===== config.mk =====
export PLATFORM = ihp-sg13g2
export DESIGN_NAME = uart_tx_scheduler
export DESIGN_NICKNAME = d
export VERILOG_FILES = /design/src/rtl/uart_tx_scheduler.sv
export SDC_FILE = /design/constraint.sdc
export NUM_CORES = 1
export LEC_CHECK = 0
export BUFFER_PORTS_ARGS = -buffer_cell sg13g2_buf_4
export CAP_MARGIN = 5
export CELL_PAD_IN_SITES_DETAIL_PLACEMENT = 1
export CELL_PAD_IN_SITES_GLOBAL_PLACEMENT = 2
export CORE_UTILIZATION = 30
export DETAILED_ROUTE_END_ITERATION = 16
export PLACE_DENSITY_LB_ADDON = 0.3
export SLEW_MARGIN = 40
export SYNTH_ARGS = -nofsm -noshare
export SYNTH_HDL_FRONTEND = slang
export SYNTH_SLANG_ARGS = --single-unit

===== constraint.sdc =====
create_clock -name clk -period 1.4 [get_ports clk]
set_clock_uncertainty 0.1 [all_clocks]
set_input_delay 0.14 -clock clk [delete_from_list [all_inputs] [get_ports clk]]
set_output_delay 0.14 -clock clk [all_outputs]
set_load 0.05 [all_outputs]

===== src/rtl/uart_tx_scheduler.sv =====
// uart_tx_scheduler: round-robin arbiter that shares one UART transmitter among NUM_REQ requesters.
// Define UART_SCHED_TIMEOUT_EN to abort a frame whose tx_busy never rises within BUSY_TIMEOUT cycles.
module uart_tx_scheduler #(
  parameter int NUM_REQ      = 4,
  parameter int BUSY_TIMEOUT = 16
) (
  input  logic                       clk,
  input  logic                       rst,
  input  logic [NUM_REQ-1:0]         req,
  input  logic [8*NUM_REQ-1:0]       req_data,
  input  logic                       cfg_pen,
  input  logic                       cfg_peven,
  input  logic                       tx_busy,
  output logic                       tx_en,
  output logic [7:0]                 tx_din,
  output logic                       tx_pen,
  output logic                       tx_peven,
  output logic [NUM_REQ-1:0]         gnt,
  output logic                       done,
  output logic [$clog2(NUM_REQ)-1:0] done_id,
  output logic                       active,
  output logic                       err
);

  localparam int ID_W = $clog2(NUM_REQ);

  typedef enum logic [1:0] {
    ST_IDLE      = 2'd0,
    ST_WAIT_BUSY = 2'd1,
    ST_WAIT_DONE = 2'd2
  } state_t;

  state_t              state_r, state_s;
  logic [ID_W-1:0]     rr_ptr_r, rr_ptr_s;
  logic [ID_W-1:0]     cur_id_r, cur_id_s;
  logic [ID_W-1:0]     winner_s, idx_s;
  logic [ID_W:0]       sum_s;
  logic                found_s;
  logic                timeout_s;

  logic                tx_en_r, tx_en_s;
  logic [7:0]          tx_din_r, tx_din_s;
  logic                tx_pen_r, tx_pen_s;
  logic                tx_peven_r, tx_peven_s;
  logic [NUM_REQ-1:0]  gnt_r, gnt_s;
  logic                done_r, done_s;
  logic [ID_W-1:0]     done_id_r, done_id_s;
  logic                active_r, active_s;
  logic                err_r, err_s;

  // Round-robin search: first set req bit at or above rr_ptr, wrapping modulo NUM_REQ.
  always_comb begin
    found_s  = 1'b0;
    winner_s = {ID_W{1'b0}};
    sum_s    = {(ID_W+1){1'b0}};
    idx_s    = {ID_W{1'b0}};
    for (int k = 0; k < NUM_REQ; k++) begin
      sum_s = {1'b0, rr_ptr_r} + (ID_W+1)'(k);
      if (sum_s >= (ID_W+1)'(NUM_REQ)) begin
        idx_s = ID_W'(sum_s - (ID_W+1)'(NUM_REQ));
      end else begin
        idx_s = sum_s[ID_W-1:0];
      end
      if (!found_s && req[idx_s]) begin
        found_s  = 1'b1;
        winner_s = idx_s;
      end else begin
        found_s  = found_s;
      end
    end
  end

`ifdef UART_SCHED_TIMEOUT_EN
  localparam int CNT_W = $clog2(BUSY_TIMEOUT + 1);
  logic [CNT_W-1:0] cnt_r;

  // Watchdog counter: cycles spent in WAIT_BUSY for the current frame.
  always_ff @(posedge clk or negedge rst) begin
    if (!rst) begin
      cnt_r <= {CNT_W{1'b0}};
    end else if (state_r == ST_WAIT_BUSY) begin
      cnt_r <= cnt_r + {{(CNT_W-1){1'b0}}, 1'b1};
    end else begin
      cnt_r <= {CNT_W{1'b0}};
    end
  end

  assign timeout_s = (state_r == ST_WAIT_BUSY) && !tx_busy &&
                     (cnt_r == CNT_W'(BUSY_TIMEOUT - 1));
`else
  assign timeout_s = 1'b0;
`endif

  // State register.
  always_ff @(posedge clk or negedge rst) begin
    if (!rst) begin
      state_r <= ST_IDLE;
    end else begin
      state_r <= state_s;
    end
  end

  // Next-state logic.
  always_comb begin
    state_s = state_r;
    case (state_r)
      ST_IDLE: begin
        if (found_s) state_s = ST_WAIT_BUSY;
        else         state_s = ST_IDLE;
      end
      ST_WAIT_BUSY: begin
        if (tx_busy)        state_s = ST_WAIT_DONE;
        else if (timeout_s) state_s = ST_IDLE;
        else                state_s = ST_WAIT_BUSY;
      end
      ST_WAIT_DONE: begin
        if (!tx_busy) state_s = ST_IDLE;
        else          state_s = ST_WAIT_DONE;
      end
      default: state_s = ST_IDLE;
    endcase
  end

  // Output logic: next values of the registered outputs and the arbitration bookkeeping.
  always_comb begin
    tx_en_s    = 1'b0;
    gnt_s      = {NUM_REQ{1'b0}};
    done_s     = 1'b0;
    err_s      = 1'b0;
    done_id_s  = done_id_r;
    active_s   = active_r;
    tx_din_s   = tx_din_r;
    tx_pen_s   = tx_pen_r;
    tx_peven_s = tx_peven_r;
    cur_id_s   = cur_id_r;
    rr_ptr_s   = rr_ptr_r;
    case (state_r)
      ST_IDLE: begin
        if (found_s) begin
          tx_en_s    = 1'b1;
          gnt_s      = {{(NUM_REQ-1){1'b0}}, 1'b1} << winner_s;
          active_s   = 1'b1;
          tx_din_s   = req_data[{winner_s, 3'b000} +: 8];
          tx_pen_s   = cfg_pen;
          tx_peven_s = cfg_peven;
          cur_id_s   = winner_s;
          if (winner_s == ID_W'(NUM_REQ - 1)) rr_ptr_s = {ID_W{1'b0}};
          else                                rr_ptr_s = winner_s + {{(ID_W-1){1'b0}}, 1'b1};
        end else begin
          active_s = 1'b0;
        end
      end
      ST_WAIT_BUSY: begin
        if (!tx_busy && timeout_s) begin
          err_s    = 1'b1;
          active_s = 1'b0;
        end else begin
          active_s = 1'b1;
        end
      end
      ST_WAIT_DONE: begin
        if (!tx_busy) begin
          done_s    = 1'b1;
          done_id_s = cur_id_r;
          active_s  = 1'b0;
        end else begin
          active_s  = 1'b1;
        end
      end
      default: begin
        active_s = 1'b0;
      end
    endcase
  end

  // Output and bookkeeping registers.
  always_ff @(posedge clk or negedge rst) begin
    if (!rst) begin
      tx_en_r    <= 1'b0;
      tx_din_r   <= 8'h00;
      tx_pen_r   <= 1'b0;
      tx_peven_r <= 1'b0;
      gnt_r      <= {NUM_REQ{1'b0}};
      done_r     <= 1'b0;
      done_id_r  <= {ID_W{1'b0}};
      active_r   <= 1'b0;
      err_r      <= 1'b0;
      cur_id_r   <= {ID_W{1'b0}};
      rr_ptr_r   <= {ID_W{1'b0}};
    end else begin
      tx_en_r    <= tx_en_s;
      tx_din_r   <= tx_din_s;
      tx_pen_r   <= tx_pen_s;
      tx_peven_r <= tx_peven_s;
      gnt_r      <= gnt_s;
      done_r     <= done_s;
      done_id_r  <= done_id_s;
      active_r   <= active_s;
      err_r      <= err_s;
      cur_id_r   <= cur_id_s;
      rr_ptr_r   <= rr_ptr_s;
    end
  end

  assign tx_en    = tx_en_r;
  assign tx_din   = tx_din_r;
  assign tx_pen   = tx_pen_r;
  assign tx_peven = tx_peven_r;
  assign gnt      = gnt_r;
  assign done     = done_r;
  assign done_id  = done_id_r;
  assign active   = active_r;
  assign err      = err_r;

endmodule


# Yosys cells after proc, flatten, opt, wreduce, memory -nomap -nowiden
# Index checks and enable logic that the tools add are counted.
[totals] regBits=25 inputBits=41 out_inout_bits=20 elab_cells=75
[op_classes] n_addsub=8 order_cmp=8 eq_ne=3 shifts=2 n_mux=33 bitwise=1 reduce_logical=9
[op_table] cell="indexed part select 32 x 6 -> 8 bit" count=1
[op_table] cell="two-way mux 2 bit" count=11
[op_table] cell="two-way mux 1 bit" count=14
[op_table] cell="less-than comparator 2 x 3 -> 1 bit, second input constant" count=4
[op_table] cell="greater-or-equal comparator 3 bit, second input constant" count=3
[op_table] cell="binary-select mux 1 bit (select 2 bit)" count=4
[op_table] cell="two-way mux 4 bit" count=2
[op_table] cell="subtractor 2 x 1 -> 2 bit, second input constant" count=4
[op_table] cell="adder 2 x 2 -> 3 bit, second input constant" count=2
[op_table] cell="one-hot mux 2 bit (3 select lines)" count=1
[op_table] cell="== test 2 bit, second input constant" count=2
[op_table] cell="AND reduction 2 bit" count=2
[op_table] cell="<< shifter 1 x 2 -> 4 bit, first input constant" count=1
[op_table] cell="adder 2 x 1 -> 3 bit, second input constant" count=1
[op_table] cell="greater-or-equal comparator 2 x 3 -> 1 bit, second input constant" count=1
[op_table] cell="logical AND 1 bit" count=3
[op_table] cell="zero test 1 bit" count=3
[op_table] cell="one-hot mux 1 bit (3 select lines)" count=1
[op_table] cell="adder 2 x 1 -> 2 bit, second input constant" count=1
[op_table] cell="== test 2 x 1 -> 1 bit, second input constant" count=1
[op_table] cell="zero test 2 bit" count=1
[op_table] cell="inverter 1 bit" count=1

# Logic depth before layout (Yosys ltp)
# Gate-level depths: netlist (run 1).
[depth] ltp_word=17 mapped_depth=8 depth_no_buf=5

# Worst setup path after synthesis (run 1)
# OpenSTA, ideal clock, no wires.
[synth_timing] kind="register to register" from="reg rr_ptr_r[1]" to="reg tx_din_r[0] (netlist: tx_din[0])" setup_time_ns=0.138 t_arrival_ns=1.008 required_ns=1.162 setup_slack_ns=0.153 stages_incl_launch_ff=9 n_path_buf=3 synth_period_minus_slack_ns=1.247 cell_sequence="dfrbpq_1 -> mux2_1 -> o21ai_1 -> buf_2 -> or2_1 -> buf_8 -> buf_16 -> a21oi_2 -> a221oi_1"
[synth_via] elab_chain_cells=15 word_cells_on_any_way=39 cone_classes="add/sub: 7; order compare: 4; shift: 1; mux: 20; reduce/logical: 7"
[synth_lines] element="from (decl)" line="34" text="logic [ID_W-1:0] rr_ptr_r, rr_ptr_s;"
[synth_lines] element="from (signal assigned)" line="189" text="rr_ptr_r <= {ID_W{1'b0}};"
[synth_lines] element="from (signal assigned)" line="201" text="rr_ptr_r <= rr_ptr_s;"
[synth_lines] element="parallel branches: the longest is 15 deep, another holds adder 2 x 1 -> 3 bit"
[synth_lines] element="to (signal assigned)" line="192" text="tx_din_r <= tx_din_s;"
[synth_lines] element="to (decl)" line="42" text="logic [7:0] tx_din_r, tx_din_s;"
# Parallel ways; which one is timed is not known. The select of a mux whose other input is x is not followed.
# A chain may end at the register's enable or synchronous reset.

# Worst setup path after layout (run 1)
[layout_timing] from="reg rr_ptr_r[1]" to="reg tx_din_r[5] (netlist: tx_din[5])"
# The elaborated chain is that of the path after synthesis.

==> results of run 1 <==
-- flip-flops by register name, summed over array words and instances (netlist names), 2 cells and up --
signal    count
gnt           4
done_id       2
rr_ptr_r      2
state_r       2
tx_din        8
cur_id_r      2
-- logic make-up after synthesis --
logic type / count (synthesis)
xor+xnor: 1
simple gates: 47
flops: 25
mux: 5
compound gates: 35
other cells: 1
buf+inv: 30
-- Yosys cell counts --
library cell	instances	area, um^2
nor2b_1	2	18.1
nor2_2	1	10.9
nor4_1	1	10.9
nor2_1	12	87.1
buf_8	2	47.2
buf_1	3	21.8
xnor2_1	1	14.5
tielo	1	7.26
nand2_1	3	21.8
inv_1	22	120
a21oi_1	12	109
nor3_1	17	154
a22oi_1	1	10.8
or2_1	3	27.2
buf_2	2	18.1
o21ai_1	3	27.2
dfrbpq_1	25	1220
nand2b_1	3	27.2
mux2_1	5	90.7
and2_1	4	36.3
a21oi_2	8	116
buf_16	1	45.4
nand3b_1	1	12.7
a21o_1	2	25.4
a221oi_1	9	131
-- power by group through the flow --
stage / clock network, mW / logic (mW) / registers, mW
after CTS: 0.300 / 1.49 / 1.53
after floorplan: 0 / 0.619 / 1.88
final: 0.290 / 1.48 / 1.53
after global placement: 0 / 1.46 / 1.53
after detailed placement: 0 / 1.49 / 1.54
after global routing: 0.324 / 1.60 / 1.56
-- worst paths after layout --
path	depth (start not counted)	from	end
setup / recovery	7	rr_ptr_r[1]	tx_din[5]
hold / removal	3	tx_busy	state_r[1]
setup reg to reg	7	rr_ptr_r[1]	tx_din[5]
hold reg to reg	1	cur_id_r[0]	cur_id_r[0]
max in group asynchronous	2	rst	state_r[1]
min in group asynchronous	1	rst	tx_pen
-- cells in the final DEF, fill, tap and decap left out, types with 2 or more instances in the layout --
master	n
a21o_1	2
a21oi_1	12
a21oi_2	8
a221oi_1	9
and2_1	4
buf_1	12
buf_2	4
buf_4	64
buf_8	2
dfrbpq_1	24
inv_1	25
mux2_1	5
nand2_1	3
nand2b_1	3
nor2_1	12
nor2b_1	2
nor3_1	17
o21ai_1	3
or2_1	2
-- cell type report --
| type | count | share of cell area, % |
|---|---|---|
| Tie cell | 1 | 0.213 |
| Clock buffer | 5 | 2.13 |
| Timing Repair Buffer | 77 | 30.2 |
| Clock inverter | 3 | 0.480 |
| Multi-Input combinational cell | 88 | 27.4 |
| Inverter | 22 | 3.52 |
| Sequential cell | 25 | 36.1 |
-- routing by layer --
layer	share of wire (%)	up-vias	routed length (um)
Metal5	0	-	0
Metal4	1.2	0	72
Metal3	44	21	2630
Metal2	55	549	3290
Metal1	-	659	-
-- critical path, stage by stage, from the launching register on --
cell      delay, ps
dfrbpq_2        220
mux2_1          140
o21ai_1          70
buf_2           120
buf_2           120
nor3_1          150
a21oi_2          50
a221oi_1        150
-- timing repair --
item / CTS / global route
hold buffers: 0 / 0
setup endpoints to repair: 0 / 9
setup buffers: 0 / 1
gates resized for setup: 0 / 4
-- stage by stage --
stage	utilization [%]	cell area [um^2]	instances	setup slack, ps	total power, mW
floorplan	-	2410	144	153	2.50
global placement	42.5	3300	212	73.7	2.99
detailed placement	42.5	3300	212	19.8	3.03
CTS	43.6	3390	220	0.610	3.32
global route	43.8	3400	221	15.3	3.48
finish	43.8	3400	221	131	3.30
==> impl_metrics.env, run 1 <==
export IMPL_dr_total_vias=1229
export IMPL_rsz0062_at_grt="no"
export IMPL_power_switching_mw=1.14
export IMPL_io_pins=61
export IMPL_yosysWarningCount=1
export IMPL_die_area_mm2=0.0156
export IMPL_synth_compound_area_share_pct=17.4
export IMPL_hold_viol_final=0
export IMPL_power_density_mw_per_mm2=970
export IMPL_swShare_pct=34.4
export IMPL_drc=0
export IMPL_cts_buffers=5
export IMPL_die_y_um=125
export IMPL_rows=23
export IMPL_fin_crit_ps=1270
export IMPL_worst_ep_required_time_ps=1350
export IMPL_seq_area_frac_synth_pct=50.7
export IMPL_antenna_found_initial=0
export IMPL_cts_tree="built"
export IMPL_core_area_mm2=0.00776
export IMPL_grt_ovfl_total=0
export IMPL_antenna_cells=0
export IMPL_fp_dieW_um=125
export IMPL_clock_latency_ps=190
export IMPL_routabilityCongestion=0.574
export IMPL_synth_seq_cells=25
export IMPL_synth_xor_area_share_pct=0.601
export IMPL_synth_comb_area_leader="compound AO/OA/AOI/OAI gates"
export IMPL_fmax_ghz=0.788
export IMPL_grt_pass1_vias=1394
export IMPL_area_growth_pct=40.9
export IMPL_drive_above_1_share_pct=36.7
export IMPL_syn_num_nets=185
export IMPL_rrSetupSlack_ps=130
export IMPL_avgSynthCellArea_um2=16.8
export IMPL_critPathCaptureType="register"
export IMPL_path_class="reg -> reg"
export IMPL_firstDrtPassIters=4
export IMPL_mappedNetlistArea_mm2=0.00241
export IMPL_worst_pin_slew_ps=225
export IMPL_metal2_usage_pct=14.2
export IMPL_drtAntennaViolNets=0
export IMPL_grt_max_degree=9
export IMPL_grt_use_metal4_pct=0
export IMPL_fillers=555
export IMPL_outcome="completed"
export IMPL_irDropWorstVdd_mv=7.40
export IMPL_path_max_fanout=8
export IMPL_finalCritPeriodShare_pct=90.7
export IMPL_grt_util_all_layers_pct=5.48
export IMPL_syn_instance_count=144
export IMPL_power_share_clock_pct=8.8
export IMPL_slew_violations=0
export IMPL_io_buffers=59
export IMPL_clock_path_buffers=2
export IMPL_busiest_layer="Metal2"
export IMPL_drv_fanout=0
export IMPL_routed_wl_mm=6.00
export IMPL_muxShareOfSynthArea_pct=3.76
export IMPL_startpoint_type="register"
export IMPL_wl_per_cell_um=27.1
export IMPL_layout_nets=261
export IMPL_synth_cell_types=25
export IMPL_slew_headroom_pct=91.0
export IMPL_hold_path_class="in -> reg"
export IMPL_combPwrFrac_pct=44.9
export IMPL_cts_sinks=25
export IMPL_clkTransAtPathRegs_ps=50
export IMPL_use_metal3_pct=8.46
export IMPL_yosys_area_share_simple_pct=16.8
export IMPL_fin_hold_ws_ps=14.1
export IMPL_clock_tree_root_cell="buf_4"
export IMPL_timing_setup_tns_ps=0
export IMPL_drt_initial_drc_count=50
export IMPL_initial_utilization_pct=31.1
export IMPL_n_tap_cell=0
export IMPL_post_drt_via_cell_ratio=5.56
export IMPL_multi_input_area_um2=933
export IMPL_intPower_mw=2.16
export IMPL_post_dp_hpwl_mm=5.12
export IMPL_seqPwrFrac_pct=46.3
export IMPL_seq_area_mm2=0.00123
export IMPL_max_cap_violations=0
export IMPL_grt_pass1_wl_mm=9.45
export IMPL_h_tree_depth=2
export IMPL_leakage_nw=276
export IMPL_arrival_ps=1220
export IMPL_setup_violations_final=0
(Power assumes the default switching activity.)
==> run 2: changes to the inputs <==
--- a/config.mk
+++ b/config.mk
@@ -11,7 +11,7 @@
 export CELL_PAD_IN_SITES_GLOBAL_PLACEMENT = 2
 export CORE_UTILIZATION = 30
 export DETAILED_ROUTE_END_ITERATION = 16
-export PLACE_DENSITY_LB_ADDON = 0.3
+export PLACE_DENSITY = 0.82
 export SLEW_MARGIN = 40
 export SYNTH_ARGS = -nofsm -noshare
 export SYNTH_HDL_FRONTEND = slang
==> run 2 against run 1 <==
First-iteration DRC count grew 16%. Core utilization grew 0.14 points. Die area is the same. Clock-buffer cell count is the same. Largest cell class unchanged. Critical endpoint is now tx_din[6]. Non-clock buffer count grew 2. Fmax shrank 2.5%. Total power is essentially flat. Critical path type unchanged. Critical path depth grew 1. Worst hold slack lost 6.5 ps. Routed wire length grew 5.7%.
==> impl_metrics.env, run 2 (synthesis results as in run 1) <==
export IMPL_outcome="completed"
export IMPL_timing_setup_tns_ps=0
export IMPL_r2r_end="tx_din[6]"
export IMPL_clock_tree_root_cell="buf_4"
export IMPL_initial_utilization_pct=31.1
export IMPL_fin_hold_ws_ps=7.58
export IMPL_io_buffers=59
export IMPL_hold_path_class="in -> reg"
export IMPL_final_common_cell="buf_4"
export IMPL_finalCritPeriodShare_pct=93.0
export IMPL_power_switching_mw=1.16
export IMPL_cp_common_cell="buf_2"
export IMPL_h_tree_depth=2
export IMPL_worst_ep_required_time_ps=1360
export IMPL_cp_slowest_stage_delay_ps=200
export IMPL_cts_buffers=5
export IMPL_dp_cells=213
export IMPL_max_cap_violations=0
export IMPL_antenna_found_initial=0
export IMPL_hold_viol_final=0
export IMPL_setup_violations_final=0
export IMPL_clock_path_buffers=2
export IMPL_dr_total_vias=1264
export IMPL_slew_violations=0
export IMPL_critPathCaptureType="register"
export IMPL_rrSetupSlack_ps=100
export IMPL_fillers=553
export IMPL_die_y_um=125
export IMPL_cp_slowest_cell="dfrbpq_1"
export IMPL_grt_pass1_vias=1380
export IMPL_drive_above_1_share_pct=37.2
export IMPL_startpoint_type="register"
export IMPL_slew_headroom_pct=90.9
export IMPL_grt_max_degree=9
export IMPL_arrival_ps=1260
export IMPL_combPwrFrac_pct=45.1
export IMPL_whs_path_depth=3
export IMPL_power_density_mw_per_mm2=967
export IMPL_clkTransAtPathRegs_ps=50
export IMPL_hold_start="tx_busy"
export IMPL_rsz0062_at_grt="no"
export IMPL_fp_dieW_um=125
export IMPL_grt_ovfl_total=0
export IMPL_intPower_mw=2.14
export IMPL_post_dp_hpwl_mm=5.28
export IMPL_fmax_ghz=0.768
export IMPL_leakage_nw=275
export IMPL_largest_register_ffs=8
export IMPL_io_pins=61
export IMPL_cts_hold_buf=0
export IMPL_die_area_mm2=0.0156
export IMPL_clock_latency_ps=200
export IMPL_cts_sinks=25
export IMPL_seqPwrFrac_pct=45.8
export IMPL_layout_nets=263
export IMPL_wl_per_cell_um=28.4
export IMPL_r2r_cells=8
export IMPL_antenna_cells=0
export IMPL_routabilityCongestion=0.593
export IMPL_core_area_mm2=0.00776
export IMPL_path_max_fanout=8
export IMPL_drtAntennaViolNets=0
export IMPL_firstDrtPassIters=4
export IMPL_swShare_pct=35.1
export IMPL_fin_total_pwr_mw=3.30
export IMPL_rows=23
export IMPL_n_tap_cell=0
export IMPL_post_drt_via_cell_ratio=5.67
export IMPL_routed_wl_mm=6.33
export IMPL_crit_reg2reg_launch="rr_ptr_r[1]"
export IMPL_drt_initial_drc_count=58
export IMPL_grt_pass1_wl_mm=9.59
export IMPL_irDropWorstVdd_mv=9.34
export IMPL_drc=0
export IMPL_holdPathEnd="state_r[1]"
export IMPL_layout_common_cells="65 x buf_4, 25 x inv_1, 25 x dfrbpq_1"
export IMPL_power_share_clock_pct=9.1
export IMPL_area_growth_pct=41.3
export IMPL_path_class="reg -> reg"
export IMPL_cts_tree="built"
export IMPL_path_cells="buf_2, nand2b_1, a21oi_1, buf_1, buf_2, nor3_1, a21oi_2, a221oi_1"
export IMPL_stdcell_count=223
export IMPL_worst_pin_slew_ps=228
export IMPL_drv_fanout=0
export IMPL_fin_crit_ps=1300
export IMPL_grt_util_all_layers_pct=5.65
run 2: cell types whose count changed in the layout (fill, tap and decap cells not counted):
cell      delta
buf_4        +1
buf_1        +1
nor3_2       +3
dfrbpq_2     -1
buf_2        +2
buf_8        -2
or2_1        +1
nor3_1       -3
dfrbpq_1     +1
or2_2        -1
run 2: area by class of cell:
| type | instances | area, um^2 | share of cell area [%] |
|---|---|---|---|
| tie cells | 1 | 7.26 | 0.213 |
| inverters | 22 | 120 | 3.51 |
| clock inverters | 3 | 16.3 | 0.478 |
| multi-input cells | 88 | 953 | 27.9 |
| flip-flops and latches | 25 | 1220 | 35.9 |
| repair buffers | 79 | 1020 | 29.9 |
| clock buffers | 5 | 72.6 | 2.13 |
run 2: power by group through the flow:
stage	sequential [mW]	combinational, mW	clock [mW]
4_1_cts	1.52	1.47	0.310
5_1_grt	1.54	1.60	0.332
3_5_place_dp	1.53	1.46	0
3_3_place_gp	1.52	1.43	0
6_report	1.51	1.49	0.300
2_1_floorplan	1.88	0.619	0
run 2: worst max path at each step:
| stage | startpoint | endpoint | slack (ps) | cells after the start |
|---|---|---|---|---|
| after global placement | rr_ptr_r[1] | tx_din[3] | 130 | 8 |
| after CTS | rr_ptr_r[1] | tx_din[3] | 20 | 8 |
| after detailed placement | rr_ptr_r[1] | tx_din[3] | 50 | 8 |
| after floorplan | rr_ptr_r[1] | tx_din[0] | 150 | 8 |
| after global routing | rr_ptr_r[1] | tx_din[6] | 10 | 8 |
| final | rr_ptr_r[1] | tx_din[6] | 100 | 8 |
run 2: metrics by stage:
step                instance area (um^2)  util [%]  setup WS, ps
CTS                                 3360      43.3          23.5
global route                        3410      44.0          12.2
floorplan                           2410         -           153
detailed placement                  3270      42.2          49.6
global placement                    3270      42.2           135
finish                              3410      44.0          97.9
run 2: timing repair:
action,in CTS,in global routing
endpoints found under the setup margin,0,10
resized for setup,0,9
setup buffers,0,2
run 2: routing by layer:
metal / up-vias / routed length (um) / global-route usage, % / part of all wire (%)
Metal1: 667 / - / - / -
Metal2: 581 / 3390 / 14.2 / 53
Metal3: 16 / 2900 / 9.07 / 46
Metal4: 0 / 50 / 0 / 0.79
Metal5: - / 0 / 0 / 0
run 2: worst max-delay path: cells and delay by family (launching register included):
kind / cells / cell delay [ps]
and+or+nand+nor: 2 / 220
AOI/OAI and AO/OA: 3 / 290
buffers and inverters: 3 / 350
DFF: 1 / 200
